==> src/rtl/sub_share_arbiter_pkg.sv <==
// sub_arb_pkg: shared FSM state type, ID-width helper and default operand width
package sub_arb_pkg;

    localparam int DEF_DATAWIDTH = 10;

    typedef enum logic [1:0] {IDLE, EXEC, HOLD} state_t;

    function automatic int id_width(input int n);
        return (n > 1) ? $clog2(n) : 1;
    endfunction

endpackage

==> src/rtl/sub_share_arbiter_rr_picker.sv <==
// rr_picker: combinational round-robin winner search starting at the pointer
module rr_picker
    import sub_arb_pkg::*;
#(
    parameter int NUM_REQ = 4,
    localparam int IDW = id_width(NUM_REQ)
) (
    input  logic [NUM_REQ-1:0] req_i,
    input  logic [IDW-1:0]     ptr_i,
    output logic [IDW-1:0]     winner_o,
    output logic               any_req_o
);

    logic [IDW-1:0] idx;

    assign any_req_o = |req_i;

    // scan from the farthest offset back to the pointer so the closest requester wins
    always_comb begin
        winner_o = '0;
        idx = '0;
        for (int i = NUM_REQ - 1; i >= 0; i--) begin
            idx = IDW'((int'(ptr_i) + i) % NUM_REQ);
            if (req_i[idx]) winner_o = idx;
        end
    end

endmodule

==> src/rtl/sub_share_arbiter_sub.sv <==
// sub_dp: shared unsigned modulo subtractor datapath component
module sub_dp #(
    parameter int DATAWIDTH = 10
) (
    input  logic [DATAWIDTH-1:0] a_i,
    input  logic [DATAWIDTH-1:0] b_i,
    output logic [DATAWIDTH-1:0] y_o
);

    assign y_o = a_i - b_i;

endmodule

==> src/rtl/sub_share_arbiter.sv <==
// sub_share_arbiter: round-robin sequencer time-sharing one subtractor among requesters
module sub_share_arbiter
    import sub_arb_pkg::*;
#(
    parameter int DATAWIDTH = DEF_DATAWIDTH,
    parameter int NUM_REQ = 4,
    localparam int IDW = id_width(NUM_REQ)
) (
    input  logic                           Clk,
    input  logic                           Rst,
    input  logic [NUM_REQ-1:0]             req,
    input  logic [NUM_REQ*DATAWIDTH-1:0]   a_in,
    input  logic [NUM_REQ*DATAWIDTH-1:0]   b_in,
    output logic [NUM_REQ-1:0]             gnt,
    output logic [DATAWIDTH-1:0]           diff,
    output logic                           borrow,
    output logic [IDW-1:0]                 diff_id,
    output logic                           diff_valid,
    input  logic                           diff_ready,
    output logic                           busy
);

    state_t               state_q, state_d;
    logic [IDW-1:0]       rr_q, rr_d, cur_id_q, cur_id_d, diff_id_q, diff_id_d, win;
    logic [DATAWIDTH-1:0] opa_q, opa_d, opb_q, opb_d, diff_q, diff_d, sub_y;
    logic [NUM_REQ-1:0]   gnt_q, gnt_d;
    logic                 borrow_q, borrow_d, valid_q, valid_d, any_req;

    rr_picker #(.NUM_REQ(NUM_REQ)) u_pick (
        .req_i(req),
        .ptr_i(rr_q),
        .winner_o(win),
        .any_req_o(any_req)
    );

    sub_dp #(.DATAWIDTH(DATAWIDTH)) u_sub (
        .a_i(opa_q),
        .b_i(opb_q),
        .y_o(sub_y)
    );

    assign gnt        = gnt_q;
    assign diff       = diff_q;
    assign borrow     = borrow_q;
    assign diff_id    = diff_id_q;
    assign diff_valid = valid_q;
    assign busy       = (state_q == EXEC) || (state_q == HOLD);

    // state and datapath registers; reset drops any in-flight or held result
    always_ff @(posedge Clk) begin
        if (Rst) begin
            state_q   <= IDLE;
            rr_q      <= '0;
            cur_id_q  <= '0;
            opa_q     <= '0;
            opb_q     <= '0;
            gnt_q     <= '0;
            diff_q    <= '0;
            borrow_q  <= 1'b0;
            diff_id_q <= '0;
            valid_q   <= 1'b0;
        end else begin
            state_q   <= state_d;
            rr_q      <= rr_d;
            cur_id_q  <= cur_id_d;
            opa_q     <= opa_d;
            opb_q     <= opb_d;
            gnt_q     <= gnt_d;
            diff_q    <= diff_d;
            borrow_q  <= borrow_d;
            diff_id_q <= diff_id_d;
            valid_q   <= valid_d;
        end
    end

    // EXEC captures the result; IDLE or an accepted HOLD arbitrates; a stalled HOLD keeps everything
    always_comb begin
        state_d   = state_q;
        rr_d      = rr_q;
        cur_id_d  = cur_id_q;
        opa_d     = opa_q;
        opb_d     = opb_q;
        gnt_d     = '0;
        diff_d    = diff_q;
        borrow_d  = borrow_q;
        diff_id_d = diff_id_q;
        valid_d   = valid_q;
        if (state_q == EXEC) begin
            diff_d    = sub_y;
            borrow_d  = opa_q < opb_q;
            diff_id_d = cur_id_q;
            valid_d   = 1'b1;
            state_d   = HOLD;
        end else if (!(state_q == HOLD && !diff_ready)) begin
            valid_d = 1'b0;
            state_d = IDLE;
            if (any_req) begin
                opa_d    = a_in[int'(win)*DATAWIDTH +: DATAWIDTH];
                opb_d    = b_in[int'(win)*DATAWIDTH +: DATAWIDTH];
                cur_id_d = win;
                gnt_d    = NUM_REQ'(1) << win;
                rr_d     = (win == IDW'(NUM_REQ - 1)) ? '0 : win + 1'b1;
                state_d  = EXEC;
            end
        end
    end

endmodule

==> config.mk <==
export PLATFORM = asap7
export DESIGN_NAME = sub_share_arbiter
export DESIGN_NICKNAME = d
export VERILOG_FILES = /design/src/rtl/sub_share_arbiter_pkg.sv /design/src/rtl/sub_share_arbiter_rr_picker.sv /design/src/rtl/sub_share_arbiter_sub.sv /design/src/rtl/sub_share_arbiter.sv
export SDC_FILE = /design/constraint.sdc
export NUM_CORES = 1
export LEC_CHECK = 0
export ABC_AREA = 1
export BUFFER_PORTS_ARGS = -buffer_cell BUFx2_ASAP7_75t_R
export CAP_MARGIN = 0
export CORE_MARGIN = 1
export CORE_UTILIZATION = 30
export CORNER = TC
export DETAILED_ROUTE_END_ITERATION = 12
export PLACE_DENSITY_LB_ADDON = 0.1
export SKIP_LAST_GASP = 1
export SLEW_MARGIN = 25
export SYNTH_ARGS = -nofsm -noshare
export SYNTH_HDL_FRONTEND = slang
export SYNTH_HIERARCHICAL = 1
export SYNTH_MINIMUM_KEEP_SIZE = 0
export SYNTH_SLANG_ARGS = --single-unit
==> constraint.sdc <==
# times in ps, capacitances in fF
create_clock -name Clk -period 332 [get_ports Clk]
set_clock_uncertainty 20 [all_clocks]
set_input_delay 66.4 -clock Clk [delete_from_list [all_inputs] [get_ports Clk]]
set_output_delay 66.4 -clock Clk [all_outputs]
set_load 1 [all_outputs]
# Yosys cells after proc, flatten, opt, wreduce, memory -nomap -nowiden

Index checks and enable logic that the tools add are counted.

Flip-flop bits (word level): 44
Latch bits: 0
Bits in writable memories: 0
ROM bits: 0
Output and inout bits: 19
Logic and storage cells: 57
Memories: 0

Add/subtract/negate cells: 5
$mul: 1
Divide/modulo/power cells: 0
Magnitude comparators: 5
Equal/unequal tests: 4
Shifts and indexed selects: 3
Multiplexer cells: 18
Bitwise logic cells: 3
Reductions and logical operators: 7

Operators by type and width:

| cell                                                       | number |
|---|---|
| variable part select 40 x 32 -> 10 bit                     | 1 |
| variable part select 40 x 7 -> 10 bit                      | 1 |
| 2-to-1 mux 2 bit                                           | 7 |
| less-than comparator 2 x 3 -> 1 bit, second input constant | 4 |
| less-than comparator 10 bit                                | 1 |
| subtractor 10 bit                                          | 1 |
| binary-select mux 1 bit (select 2 bit)                     | 4 |
| OR reduction 4 bit                                         | 2 |
| 2-to-1 mux 1 bit                                           | 7 |
| multiplier 2 x 3 -> 5 bit, second input constant           | 1 |
| adder 2 x 1 -> 2 bit, second input constant                | 2 |
| adder 2 bit, second input constant                         | 2 |
| == test 2 bit, second input constant                       | 2 |
| << shifter 1 x 2 -> 4 bit, first input constant            | 1 |
| inverter 1 bit                                             | 3 |
| AND reduction 3 bit                                        | 1 |
| == test 2 x 1 -> 1 bit, second input constant              | 1 |
| inequality test 2 bit, second input constant               | 1 |
| OR reduction 2 bit                                         | 1 |
| logical AND 1 bit                                          | 1 |
| zero test 1 bit                                            | 1 |
| logical OR 1 bit                                           | 1 |

# Longest topological paths before layout

Gate-level depths: netlist of run 1.

Word-level depth: 9
Gate-level depth with buffers: 14
Mapped depth without buffers: 13

# Cells and area by module

The synthesis of run 1 kept the hierarchy.

Modules (own cells, without submodules):

| module            | times used | cells each | area an instance (um2) | sequential area each (um2) |
|---|---|---|---|---|
| sub_share_arbiter | 1          | 290        | 37.383                 | 12.539 |
| sub_dp            | 1          | 78         | 7.961                  | 0.000 |
| rr_picker         | 1          | 44         | 4.272                  | 0.000 |

# Worst setup path before layout of run 1

No wires, ideal clock.

Path kind: register to register
Start: register rr_q[0]
End: register opb_q[1]
Library setup time: 20.4 ps
Arrival time: 338.0 ps
Path slack: -46.4 ps
Stages on the path, launching flop included: 14
Buffers on the path: 2
Period minus slack after synthesis: 378.4 ps
Cell sequence: DFFHQNx1 > INVx1 > BUFx6f > XOR2x1 > OAI21x1 > NAND3x1 > AOI21x1 > OAI21x1 > INVx2 > NOR2x1 > BUFx2 > AOI22x1 > OAI21x1 > AO22x1

Cells in the longest elaborated chain, start to end: 9
Elaborated cells on any way between the ends: 17
Those cells by class: add/sub: 3; mul: 1; shift: 1; mux: 12

RTL lines:

| what                                    | line                              | source |
|---|---|---|
| start, declared                         | sub_share_arbiter.sv:24           | `logic [IDW-1:0] rr_q, rr_d, cur_id_q, cur_id_d, diff_id_q, diff_id_d, win;` |
| start signal, assigned                  | sub_share_arbiter.sv:64           | `rr_q <= rr_d;` |
| adder 2 bit                             | sub_share_arbiter_rr_picker.sv:23 | `idx = IDW'((int'(ptr_i) + i) % NUM_REQ);` |
| binary-select mux 1 bit (select 2 bit)  | sub_share_arbiter_rr_picker.sv:24 | `if (req_i[idx]) winner_o = idx;` |
| 2-to-1 mux 1 bit (not written as such)  | sub_share_arbiter_rr_picker.sv:24 |  |
| 2-to-1 mux 2 bit (3 in series)          | sub_share_arbiter_rr_picker.sv:24 |  |
| 2-to-1 mux 2 bit *                      | sub_share_arbiter_rr_picker.sv:24 |  |
| named net win[0]                        | sub_share_arbiter.sv:24           |  |
| multiplier 2 x 3 -> 5 bit *             | sub_share_arbiter.sv:99           | `opb_d = b_in[int'(win)*DATAWIDTH +: DATAWIDTH];` |
| variable part select 40 x 7 -> 10 bit * | sub_share_arbiter.sv:99           |  |
| end signal, assigned                    | sub_share_arbiter.sv:67           | `opb_q <= opb_d;` |
| end, declared                           | sub_share_arbiter.sv:25           | `logic [DATAWIDTH-1:0] opa_q, opa_d, opb_q, opb_d, diff_q, diff_d, sub_y;` |

The timed path passes the listed nets; every way through them passes the cells marked *. The select of a mux whose other input is x is not followed.
A chain may end at the register's enable or synchronous reset.

# Worst setup path in the final report of run 1

Start: register rr_q[0]
End: register opa_q[5]

Cells in the longest elaborated chain, start to end: 9
Elaborated cells on any way between the ends: 17
Those cells by class: add/sub: 3; mul: 1; shift: 1; mux: 12

RTL lines:

| what                                     | line                              | source |
|---|---|---|
| adder 2 bit                              | sub_share_arbiter_rr_picker.sv:23 |  |
| binary-select mux 1 bit (select 2 bit)   | sub_share_arbiter_rr_picker.sv:24 |  |
| 2-to-1 mux 1 bit (not written as such)   | sub_share_arbiter_rr_picker.sv:24 |  |
| 2-to-1 mux 2 bit (3 in series)           | sub_share_arbiter_rr_picker.sv:24 |  |
| 2-to-1 mux 2 bit *                       | sub_share_arbiter_rr_picker.sv:24 |  |
| named net win[0]                         | sub_share_arbiter.sv:24           |  |
| multiplier 2 x 3 -> 5 bit *              | sub_share_arbiter.sv:98           | `opa_d = a_in[int'(win)*DATAWIDTH +: DATAWIDTH];` |
| variable part select 40 x 32 -> 10 bit * | sub_share_arbiter.sv:98           |  |
| end signal, assigned                     | sub_share_arbiter.sv:66           | `opa_q <= opa_d;` |
| end, declared                            | sub_share_arbiter.sv:25           |  |

Marks and branches as above.

==> metrics.csv, run 1 <==
stage;metric;value;unit
final_layout;drive_gt1_share;50.3;%
routing;top_layer;M5;
timing;fin_ws;-37.2;ps
yosys;synthesis.area;49.6;µm²
final_layout;syn_to_final_growth;27.7;%
placed_design;place_ws;-42.8;ps
routing;wl_m4;108;µm
timing;hold_violations;0;
yosys;synth.most_common_cell;INVx1;
yosys;synth-warning-count;34;
hold_path;hp-class;input pin to register;
cts;cts.reportedPaths.clkPinSlew;27;ps
yosys;syn_nets;500;
yosys;yosysTopAreaCell;DFFHQNx1;
grt;grt_max_degree;25;
setup_path;critical_path.endpoint;opa_q[5]$_SDFFE_PP0P_;
yosys;synth_top_area_share;25.3;%
setup_path;worstSetupStartpoint;rr_q[0]$_SDFFE_PP0P_;
yosys;synthArstFlopShare;0;%
routing;vias_per_cell;5.86;
yosys;synth_area_leaders;DFFHQNx1, OAI21x1, AOI21x1;
routing;drt_iter0_markers;40;
timing;max_freq;2710;MHz
routing;wl_m3;465;µm
flow_run;drv_cap;0;
setup_path;timing_worst_setup_path_type;register to register;
timing;slew_headroom;81.0;%
grt;grtUsageTotal;6.36;%
setup_path;reg2reg_to;opa_q[5]$_SDFFE_PP0P_;
routing;ant_nets;0;
setup_path;path_max_fanout;10;
routing;wl;1110;µm
yosys;synth_area_per_cell;0.120;µm²
die;core-area;162;µm²
routing;m2_length;490;µm
status;status;complete, but fails checks;
cts;clock_sinks;43;
die;dieArea;221;µm²
setup_path;start_kind;register;
setup_path;ff2ff_setup_slack;-37;ps
setup_path;timing.rr.start;rr_q[0]$_SDFFE_PP0P_;
grt;grt_pass1_vias;3775;
placed_design;io_buffers;105;
placed_design;gp_congestion;0.549;
timing;worst_slew_pin_slew;60.7;ps
routing;firstDrtPassIters;3;
yosys;ys.flop_type;DFFHQNx1;
die;die_w;14.9;µm
setup_path;worst_r2r_path_depth;14;
final_layout;diodes;0;
final_layout;layout.nets;633;
yosys;synth_cell_types;36;
die;initial_core_util;30.6;%
timing;setup_viol;23;
grt;gr-total-overflow;0;
timing;period_share;111;%
timing;min_period;369;ps
cts;htree_levels;2;
routing;avgRoutedWirePerCell;1.74;µm
cts;clk_path_buf_depth;2;
yosys;netlist_instances;412;
yosys;yosysSeqAreaShare;25.3;%
timing;rsz0062_at_grt;true;
placed_design;place_hpwl;939;µm
timing;slew_violations;0;
cts;cts_buffers;5;
routing;num_vias;3744;
setup_path;worst_setup_path_end_kind;register;
status;violations;negative setup slack;
die;fp.dieH;14.9;µm
grt;grt_pass1_wl;1810;µm
setup_path;cp.arrival;403;ps
yosys;synth_seq_cells;43;
cts;cts_root_buffer;BUFx4;
yosys;netlist_top_cells_count;INVx1, DFFHQNx1, OAI21x1, AOI21x1, NAND2x1;
die;ioPinCount;106;
cts;cts_tree;done;
setup_path;critPathRequiredTime;366;ps
routing;drc;0;
cts;clock_latency;58;ps
die;rows;47;
[what timing repair did]
action | in CTS | in global routing
gates cloned | 1 | 0
pin swaps | 2 | 1
endpoints found under the hold margin | 1 | 0
endpoints found under the setup margin | 24 | 26
resized for setup | 6 | 2
hold buffers | 1 | 0
setup buffers | 4 | 1
[placed cells by master (no fill, tap or decap), drive strengths merged, types with 3 or more instances in the layout]
master  count
BUF       150
INV        75
DFFHQN     43
OAI21      39
NAND2      37
AOI21      33
NOR2       31
OA21       28
AND2       27
AO22       22
AOI22      20
XOR2       13
XNOR2       8
AND3        5
AO21        3
[state kept, by name, indices dropped and copies added, names as in the netlist]
signal / flops
diff: 10
opa_q: 10
opb_q: 10
gnt: 4
cur_id_q: 2
diff_id: 2
rr_q: 2
state_q: 2
borrow: 1
[worst max-delay path, stage by stage (launching register included)]
cell      delay, ps
DFFHQNx1         56
INVx2            19
BUFx6f           21
XNOR2x1          25
OAI21x1          24
NAND2x1          20
OAI21x1          12
NAND2x1          13
OAI21x1          23
INVx2            21
NOR2x2           15
BUFx6f           24
AOI22x1          24
OAI21x1          14
AO22x2           26
[routing by layer]
| layer | up-vias | global-route usage, % |
|---|---|---|
| M1 | 1598 | - |
| M2 | 1908 | 14.8 |
| M3 | 191 | 11.1 |
| M4 | 47 | 3.21 |
| M5 | 0 | 2.15 |
| M6 | 0 | 0 |
| M7 | - | 0 |
[how the worst min path moves through the flow]
stage	start	cells past startpoint	end	slack, ps
after floorplan	Rst	1	borrow$_SDFFE_PP0P_	41
after global placement	cur_id_q[1]$_SDFFE_PP0P_	2	cur_id_q[1]$_SDFFE_PP0P_	47
after detailed placement	cur_id_q[1]$_SDFFE_PP0P_	2	cur_id_q[1]$_SDFFE_PP0P_	47
after CTS	Rst	3	borrow$_SDFFE_PP0P_	15
after global routing	Rst	3	borrow$_SDFFE_PP0P_	14
final	Rst	3	borrow$_SDFFE_PP0P_	15
[layout make-up]
type / instances / area [µm²]
Multi-Input combinational cell: 277 / 32.0
Fill cell: 890 / 99.0
Clock buffer: 6 / 0.583
Sequential cell: 43 / 12.5
Clock inverter: 1 / 0.0729
Inverter: 74 / 3.54
Tap cell: 94 / 2.74
Timing Repair Buffer: 144 / 11.8
[kinds of logic after synthesis]
family | synth area share (%)
AO/OA/AOI/OAI | 35.7
flip-flops | 25.3
XOR/XNOR | 6.99
buffers and inverters | 10.4
AND/OR/NAND/NOR | 20.7
adder cells (fa/ha/maj) | 0.940
[metrics by stage]
step           hold slack (ps)  utilization (%)  instances  TNS [ps]  cell area, µm²
2_1_floorplan             41.1                -        412      -606            50.0
3_3_place_gp              46.9             38.0        626      -694            61.7
3_5_place_dp              46.5             38.0        626      -832            61.7
4_1_cts                   14.7             38.9        639      -663            63.2
5_1_grt                   13.7             39.0        639     -1055            63.4
6_report                  15.2             39.0        639      -705            63.4
Power of run 1 is left out: the tool's default activity adds up to more than one toggle a clock period on the data nets, which glitch-free logic cannot reach.
==> run 2, diff against run 1 <==
--- a/config.mk
+++ b/config.mk
@@ -11,6 +11,7 @@
 export CORE_MARGIN = 1
 export CORE_UTILIZATION = 30
 export CORNER = TC
+export CTS_BUF_LIST = BUFx4_ASAP7_75t_R
 export DETAILED_ROUTE_END_ITERATION = 12
 export PLACE_DENSITY_LB_ADDON = 0.1
 export SKIP_LAST_GASP = 1
==> run 2 against run 1 <==
Against the previous run:
- the run still ends with negative setup slack unresolved
- critical path type unchanged
- worst hold slack better by 0.38 ps
- global-route usage increased by 0.078 points
- core utilization up 0.93 points
- critical path depth unchanged
- maximum frequency rose by 0.59%
- cell count grew 1.3%
- count of clock-buffer cells in the layout did not move
==> metrics.csv, run 2 (synthesis gave the netlist of run 1 again) <==
stage;metric;value;unit;change
cts;clk_path_buf_depth;2;;unchanged
hold_path;hp-class;input pin to register;;unchanged
die;ioPinCount;106;;unchanged
timing;fin_ws;-35.0;ps;was -37.2 ps
final_layout;final_cell_mix;BUFx2, INVx1, DFFHQNx1, OAI21x1, AOI21x1;;unchanged
final_layout;drive_gt1_share;51.9;%;was 50.3%
status;status;complete, but fails checks;;unchanged
routing;drc;0;;unchanged
placed_design;place_hpwl;939;µm;unchanged
placed_design;io_buffers;105;;unchanged
die;die_w;14.9;µm;unchanged
timing;rsz0062_at_grt;true;;unchanged
final_layout;layout.nets;641;;was 633
final_layout;design_area;64.9;µm²;was 63.4 µm²
grt;m2_usage;14.8;%;about the same
timing;worst_slew_pin_slew;60.7;ps;about the same
timing;min_period;367;ps;was 369 ps
cts;clock_latency;58;ps;about the same
cts;cts_tree;done;;unchanged
cts;cts_root_buffer;BUFx4;;unchanged
cts;cts.reportedPaths.clkPinSlew;26;ps;was 27 ps
grt;grt_max_degree;25;;unchanged
grt;gr-total-overflow;0;;unchanged
timing;finalSetupTns;-667;ps;was -705 ps
timing;slew_violations;0;;unchanged
grt;grt_pass1_wl;1820;µm;was 1810 µm
setup_path;path_max_fanout;5;;was 10
setup_path;start_kind;register;;unchanged
routing;vias_per_cell;5.89;;was 5.86
flow_run;drv_cap;0;;unchanged
die;core-area;162;µm²;unchanged
die;rows;47;;unchanged
routing;avgRoutedWirePerCell;1.78;µm;was 1.74 µm
final_layout;syn_to_final_growth;30.8;%;was 27.7%
setup_path;timing_worst_setup_path_type;register to register;;unchanged
grt;grtUsagem3;11.4;%;was 11.1%
grt;top_usage_layer;M2;;unchanged
routing;drt_iter0_markers;47;;was 40
setup_path;worst_setup_path_end_kind;register;;unchanged
final_layout;final_util;39.9;%;was 39.0%
status;violations;negative setup slack;;unchanged
die;dieArea;221;µm²;unchanged
cts;clock_sinks;43;;unchanged
setup_path;critPathRequiredTime;357;ps;was 366 ps
timing;period_share;111;%;about the same
placed_design;gp_congestion;0.549;;unchanged
timing;slew_headroom;81.0;%;about the same
setup_path;cp.arrival;392;ps;was 403 ps
placed_design;dpl-instance-area;61.7;µm²;unchanged
final_layout;diodes;0;;unchanged
routing;wl;1150;µm;was 1110 µm
final_layout;n_fill_cell;899;;was 890
timing;hold_violations;0;;unchanged
routing;firstDrtPassIters;2;;was 3
cts;cts_buffers;5;;unchanged
routing;num_vias;3812;;was 3744
timing;setup_viol;23;;unchanged
cts;htree_levels;2;;unchanged
timing;max_freq;2720;MHz;was 2710 MHz
grt;m4_usage;3.26;%;was 3.21%
final_layout;final_common_cell;BUFx2;;unchanged
die;initial_core_util;30.6;%;unchanged
die;fp.dieH;14.9;µm;unchanged
grt;grtUsageTotal;6.44;%;was 6.36%
routing;ant_nets;0;;unchanged
grt;grt_pass1_vias;3769;;was 3775
-- run 2: cell types whose count changed in the layout (fill, tap and decap cells not counted), sizes merged --
cell and delta:
BUF +8
-- run 2: path summary, 6_finish.rpt --
check / from / endpoint / depth (start not counted) / slack, ps
max: rr_q[0]$_SDFFE_PP0P_ / opb_q[0]$_SDFFE_PP0P_ / 14 / -35
min: Rst / borrow$_SDFFE_PP0P_ / 3 / 16
max reg2reg: rr_q[0]$_SDFFE_PP0P_ / opb_q[0]$_SDFFE_PP0P_ / 14 / -35
min reg2reg: cur_id_q[1]$_SDFFE_PP0P_ / cur_id_q[1]$_SDFFE_PP0P_ / 2 / 46
-- run 2: repair_timing --
| item | CTS | global route |
|---|---|---|
| cloned | 2 | 3 |
| setup endpoints to repair | 24 | 26 |
| setup buffers | 4 | 6 |
| endpoints found under the hold margin | 1 | 0 |
| hold buffers | 1 | 0 |
| gates resized for setup | 8 | 19 |
| pin swaps | 10 | 5 |
-- run 2: cell type report --
| cell class | instances | area (µm²) | share of cell area [%] |
|---|---|---|---|
| multi-input combinational | 277 | 32.3 | 49.8 |
| timing repair buffer | 152 | 13.0 | 20.0 |
| sequential | 43 | 12.5 | 19.3 |
| inverter | 74 | 3.59 | 5.53 |
| tap | 94 | 2.74 | 4.22 |
| clock buffer | 6 | 0.612 | 0.944 |
| clock inverter | 1 | 0.0729 | 0.112 |
-- run 2: per-layer routing --
layer,wire length (µm),vias up
M3,496,185
M2,508,1964
M7,0,-
M1,-,1614
M6,0,0
M5,44,0
M4,105,49
-- run 2: critical path, cell delays in order, from the launching register on --
cell	delay [ps]
DFFHQNx1	56
INVx2	20
BUFx6f	21
XNOR2x1	25
OAI21x1	24
NAND2x1	17
OAI21x1	12
NAND2x1	13
OAI21x1	18
BUFx6f	24
NOR2x2	18
BUFx10	29
AOI22x1	15
OAI21x1	12
AO22x1	26
-- run 2: stage by stage --
step | std cells | setup WS (ps) | hold WS, ps
finish | 647 | -35.0 | 15.6
global route | 647 | -53.5 | 13.4
CTS | 638 | -32.9 | 14.5
detailed placement | 626 | -42.8 | 46.5
global placement | 626 | -36.3 | 46.9
floorplan | 412 | -29.6 | 41.1
Power of run 2 is left out for the same reason.
==> run 3, diff against run 2 <==
--- a/config.mk
+++ b/config.mk
@@ -9,9 +9,10 @@
 export BUFFER_PORTS_ARGS = -buffer_cell BUFx2_ASAP7_75t_R
 export CAP_MARGIN = 0
 export CORE_MARGIN = 1
-export CORE_UTILIZATION = 30
+export CORE_UTILIZATION = 40
 export CORNER = TC
 export CTS_BUF_LIST = BUFx4_ASAP7_75t_R
+export CTS_CLUSTER_SIZE = 40
 export DETAILED_ROUTE_END_ITERATION = 12
 export PLACE_DENSITY_LB_ADDON = 0.1
 export SKIP_LAST_GASP = 1
==> run 3 against run 2 <==
Against the previous run:
- the flow still finishes with violations (negative setup slack)
- register-to-register slack is essentially flat
- cell count shrank 3.7%
- worst setup slack gained 0.79 ps
- via count shrank 4.0%
- critical path depth is the same
- die area shrank 22%
- sequential share of layout area grew 0.48 points
- count of clock-buffer cells in the layout is the same
- maximum frequency grew 0.22%
- core utilization grew 13 points
- critical endpoint is now opa_q[9]$_SDFFE_PP0P_
- largest cell class unchanged
- highest routed layer unchanged
==> metrics.csv, run 3 (synthesis gave the netlist of run 1 again) <==
stage;metric;value;unit;change
final_layout;syn_to_final_growth;27.6;%;was 30.8%
die;die_w;13.1;µm;was 14.9 µm
setup_path;timing.rr.start;rr_q[0]$_SDFFE_PP0P_;;unchanged
final_layout;layout.nets;630;;was 641
die;fp.dieH;13.1;µm;was 14.9 µm
grt;grt_pass1_vias;3614;;was 3769
placed_design;placed_cells;609;;was 626
setup_path;path_max_fanout;7;;was 5
cts;cts.reportedPaths.clkPinSlew;26;ps;about the same
setup_path;worst-path-stages;14;;unchanged
cts;clock_latency;58;ps;about the same
die;rows;40;;was 47
timing;max_freq;2730;MHz;was 2720 MHz
timing;slew_violations;0;;unchanged
routing;avgRoutedWirePerCell;1.58;µm;was 1.78 µm
die;dieArea;173;µm²;was 221 µm²
setup_path;timing_worst_setup_path_type;register to register;;unchanged
placed_design;io_buffers;105;;unchanged
cts;cts_buffers;5;;unchanged
routing;ant_nets;0;;unchanged
die;initial_core_util;41.5;%;was 30.6%
hold_path;min_path_cells;3;;unchanged
setup_path;crit_chain;INVx3 > BUFx6f > AND2x4 > OAI21x1 > NAND2x1 > OAI21x1 > NAND2x1 > OAI21x1 > INVx2 > NOR2x2 > BUFx6f > AOI22x1 > OAI21x1 > AO22x2;;was INVx2 > BUFx6f > XNOR2x1 > OAI21x1 > NAND2x1 > OAI21x1 > NAND2x1 > OAI21x1 > BUFx6f > NOR2x2 > BUFx10 > AOI22x1 > OAI21x1 > AO22x1
routing;vias_per_cell;5.87;;was 5.89
final_layout;diodes;0;;unchanged
cts;cts_root_buffer;BUFx4;;unchanged
setup_path;worstSetupStartpoint;rr_q[0]$_SDFFE_PP0P_;;unchanged
status;status;complete, but fails checks;;unchanged
routing;wl;986;µm;was 1150 µm
cts;clock_sinks;43;;unchanged
setup_path;start_kind;register;;unchanged
routing;drc;0;;unchanged
timing;fin_ws;-34.2;ps;was -35.0 ps
routing;drt_iter0_markers;18;;was 47
timing;hold_violations;0;;unchanged
final_layout;n_fill_cell;688;;was 899
final_layout;final_common_cell;BUFx2;;unchanged
grt;grt_pass1_wl;1670;µm;was 1820 µm
final_layout;final_cell_mix;BUFx2, INVx1, DFFHQNx1, OAI21x1, AOI21x1;;unchanged
flow_run;drv_cap;0;;unchanged
setup_path;cp_slowest_stage_delay;60;ps;was 56 ps
final_layout;design_area;63.3;µm²;was 64.9 µm²
grt;grt_max_degree;25;;unchanged
timing;min_period;366;ps;was 367 ps
routing;firstDrtPassIters;2;;unchanged
grt;grtUsageTotal;7.15;%;was 6.44%
setup_path;reg2reg_to;opa_q[9]$_SDFFE_PP0P_;;was opb_q[0]$_SDFFE_PP0P_
final_layout;instances_no_fill;623;;was 647
hold_path;holdCritStartpoint;Rst;;unchanged
routing;num_vias;3660;;was 3812
placed_design;dpl-instance-area;61.2;µm²;was 61.7 µm²
setup_path;crit_top_cell;OAI21x1;;unchanged
setup_path;cp.arrival;392;ps;about the same
setup_path;critPathTopFamily;compound AO/OA/AOI/OAI gates;;unchanged
timing;rsz0062_at_grt;true;;unchanged
final_layout;drive_gt1_share;50.6;%;was 51.9%
cts;htree_levels;2;;unchanged
setup_path;ff2ff_setup_slack;-34;ps;was -35 ps
setup_path;critPathBufInv;4;;unchanged
die;ioPinCount;106;;unchanged
placed_design;place_hpwl;840;µm;was 939 µm
timing;worst_slew_pin_slew;64.5;ps;was 60.7 ps
grt;gr-total-overflow;0;;unchanged
timing;setup_viol;23;;unchanged
setup_path;critical_path.endpoint;opa_q[9]$_SDFFE_PP0P_;;was opb_q[0]$_SDFFE_PP0P_
setup_path;worst_r2r_path_depth;14;;unchanged
setup_path;worst_setup_path_end_kind;register;;unchanged
setup_path;critPathRequiredTime;358;ps;was 357 ps
cts;clk_path_buf_depth;2;;unchanged
die;core-area;120;µm²;was 162 µm²
cts;cts_tree;done;;unchanged
placed_design;gp_congestion;0.536;;was 0.549
setup_path;crit_slowest_cell;DFFHQNx1;;unchanged
timing;slew_headroom;79.8;%;was 81.0%
timing;period_share;110;%;was 111%
status;violations;negative setup slack;;unchanged
hold_path;hp-class;input pin to register;;unchanged
run 3: area by class of cell:
class	count	area [µm²]	area share [%]
repair buffers	141	11.8	18.6
multi-input cells	277	32.3	51.0
well taps	80	2.33	3.68
clock buffers	6	0.612	0.967
clock inverters	2	0.146	0.230
inverters	74	3.62	5.71
flip-flops and latches	43	12.5	19.8
run 3: worst min path at each step:
| stage | end | slack [ps] |
|---|---|---|
| 2_1_floorplan | borrow$_SDFFE_PP0P_ | 41 |
| 3_3_place_gp | diff_id[0]$_SDFFE_PP0P_ | 48 |
| 3_5_place_dp | diff_id[0]$_SDFFE_PP0P_ | 48 |
| 4_1_cts | borrow$_SDFFE_PP0P_ | 16 |
| 5_1_grt | borrow$_SDFFE_PP0P_ | 16 |
| 6_report | borrow$_SDFFE_PP0P_ | 17 |
run 3: tightest hold or removal path: cells and delay by family:
family,cells,cell delay [ps]
AOI/OAI and AO/OA,1,9
buffers and inverters,2,34
run 3: per-stage QoR:
stage	setup WS, ps	utilization [%]	TNS, ps	hold slack, ps
after floorplan	-29.6	-	-606	41.1
after global placement	-30.4	51.2	-581	48.0
after detailed placement	-33.6	51.2	-712	48.1
after CTS	-31.1	52.4	-616	15.7
after global routing	-48.5	53.0	-1023	16.3
final	-34.2	53.0	-675	17.2
run 3: metal layers:
layer  GRT usage, %  up-vias  part of all wire (%)  routed length (µm)
M7                0        -                     0                   0
M6                0        0                     0                   0
M5             2.47        0                   4.1                  40
M4             3.86       38                    11                 106
M3             12.2      160                    41                 403
M2             16.8     1872                    44                 434
M1                -     1590                     -                   -
run 3: repair_timing:
action	in CTS	in global routing
gates resized for setup	9	11
pin swaps	6	10
setup buffers	2	2
hold buffers	1	0
cloned	1	1
setup endpoints to repair	23	25
hold endpoints to repair	1	0
Power of run 3 is left out for the same reason.
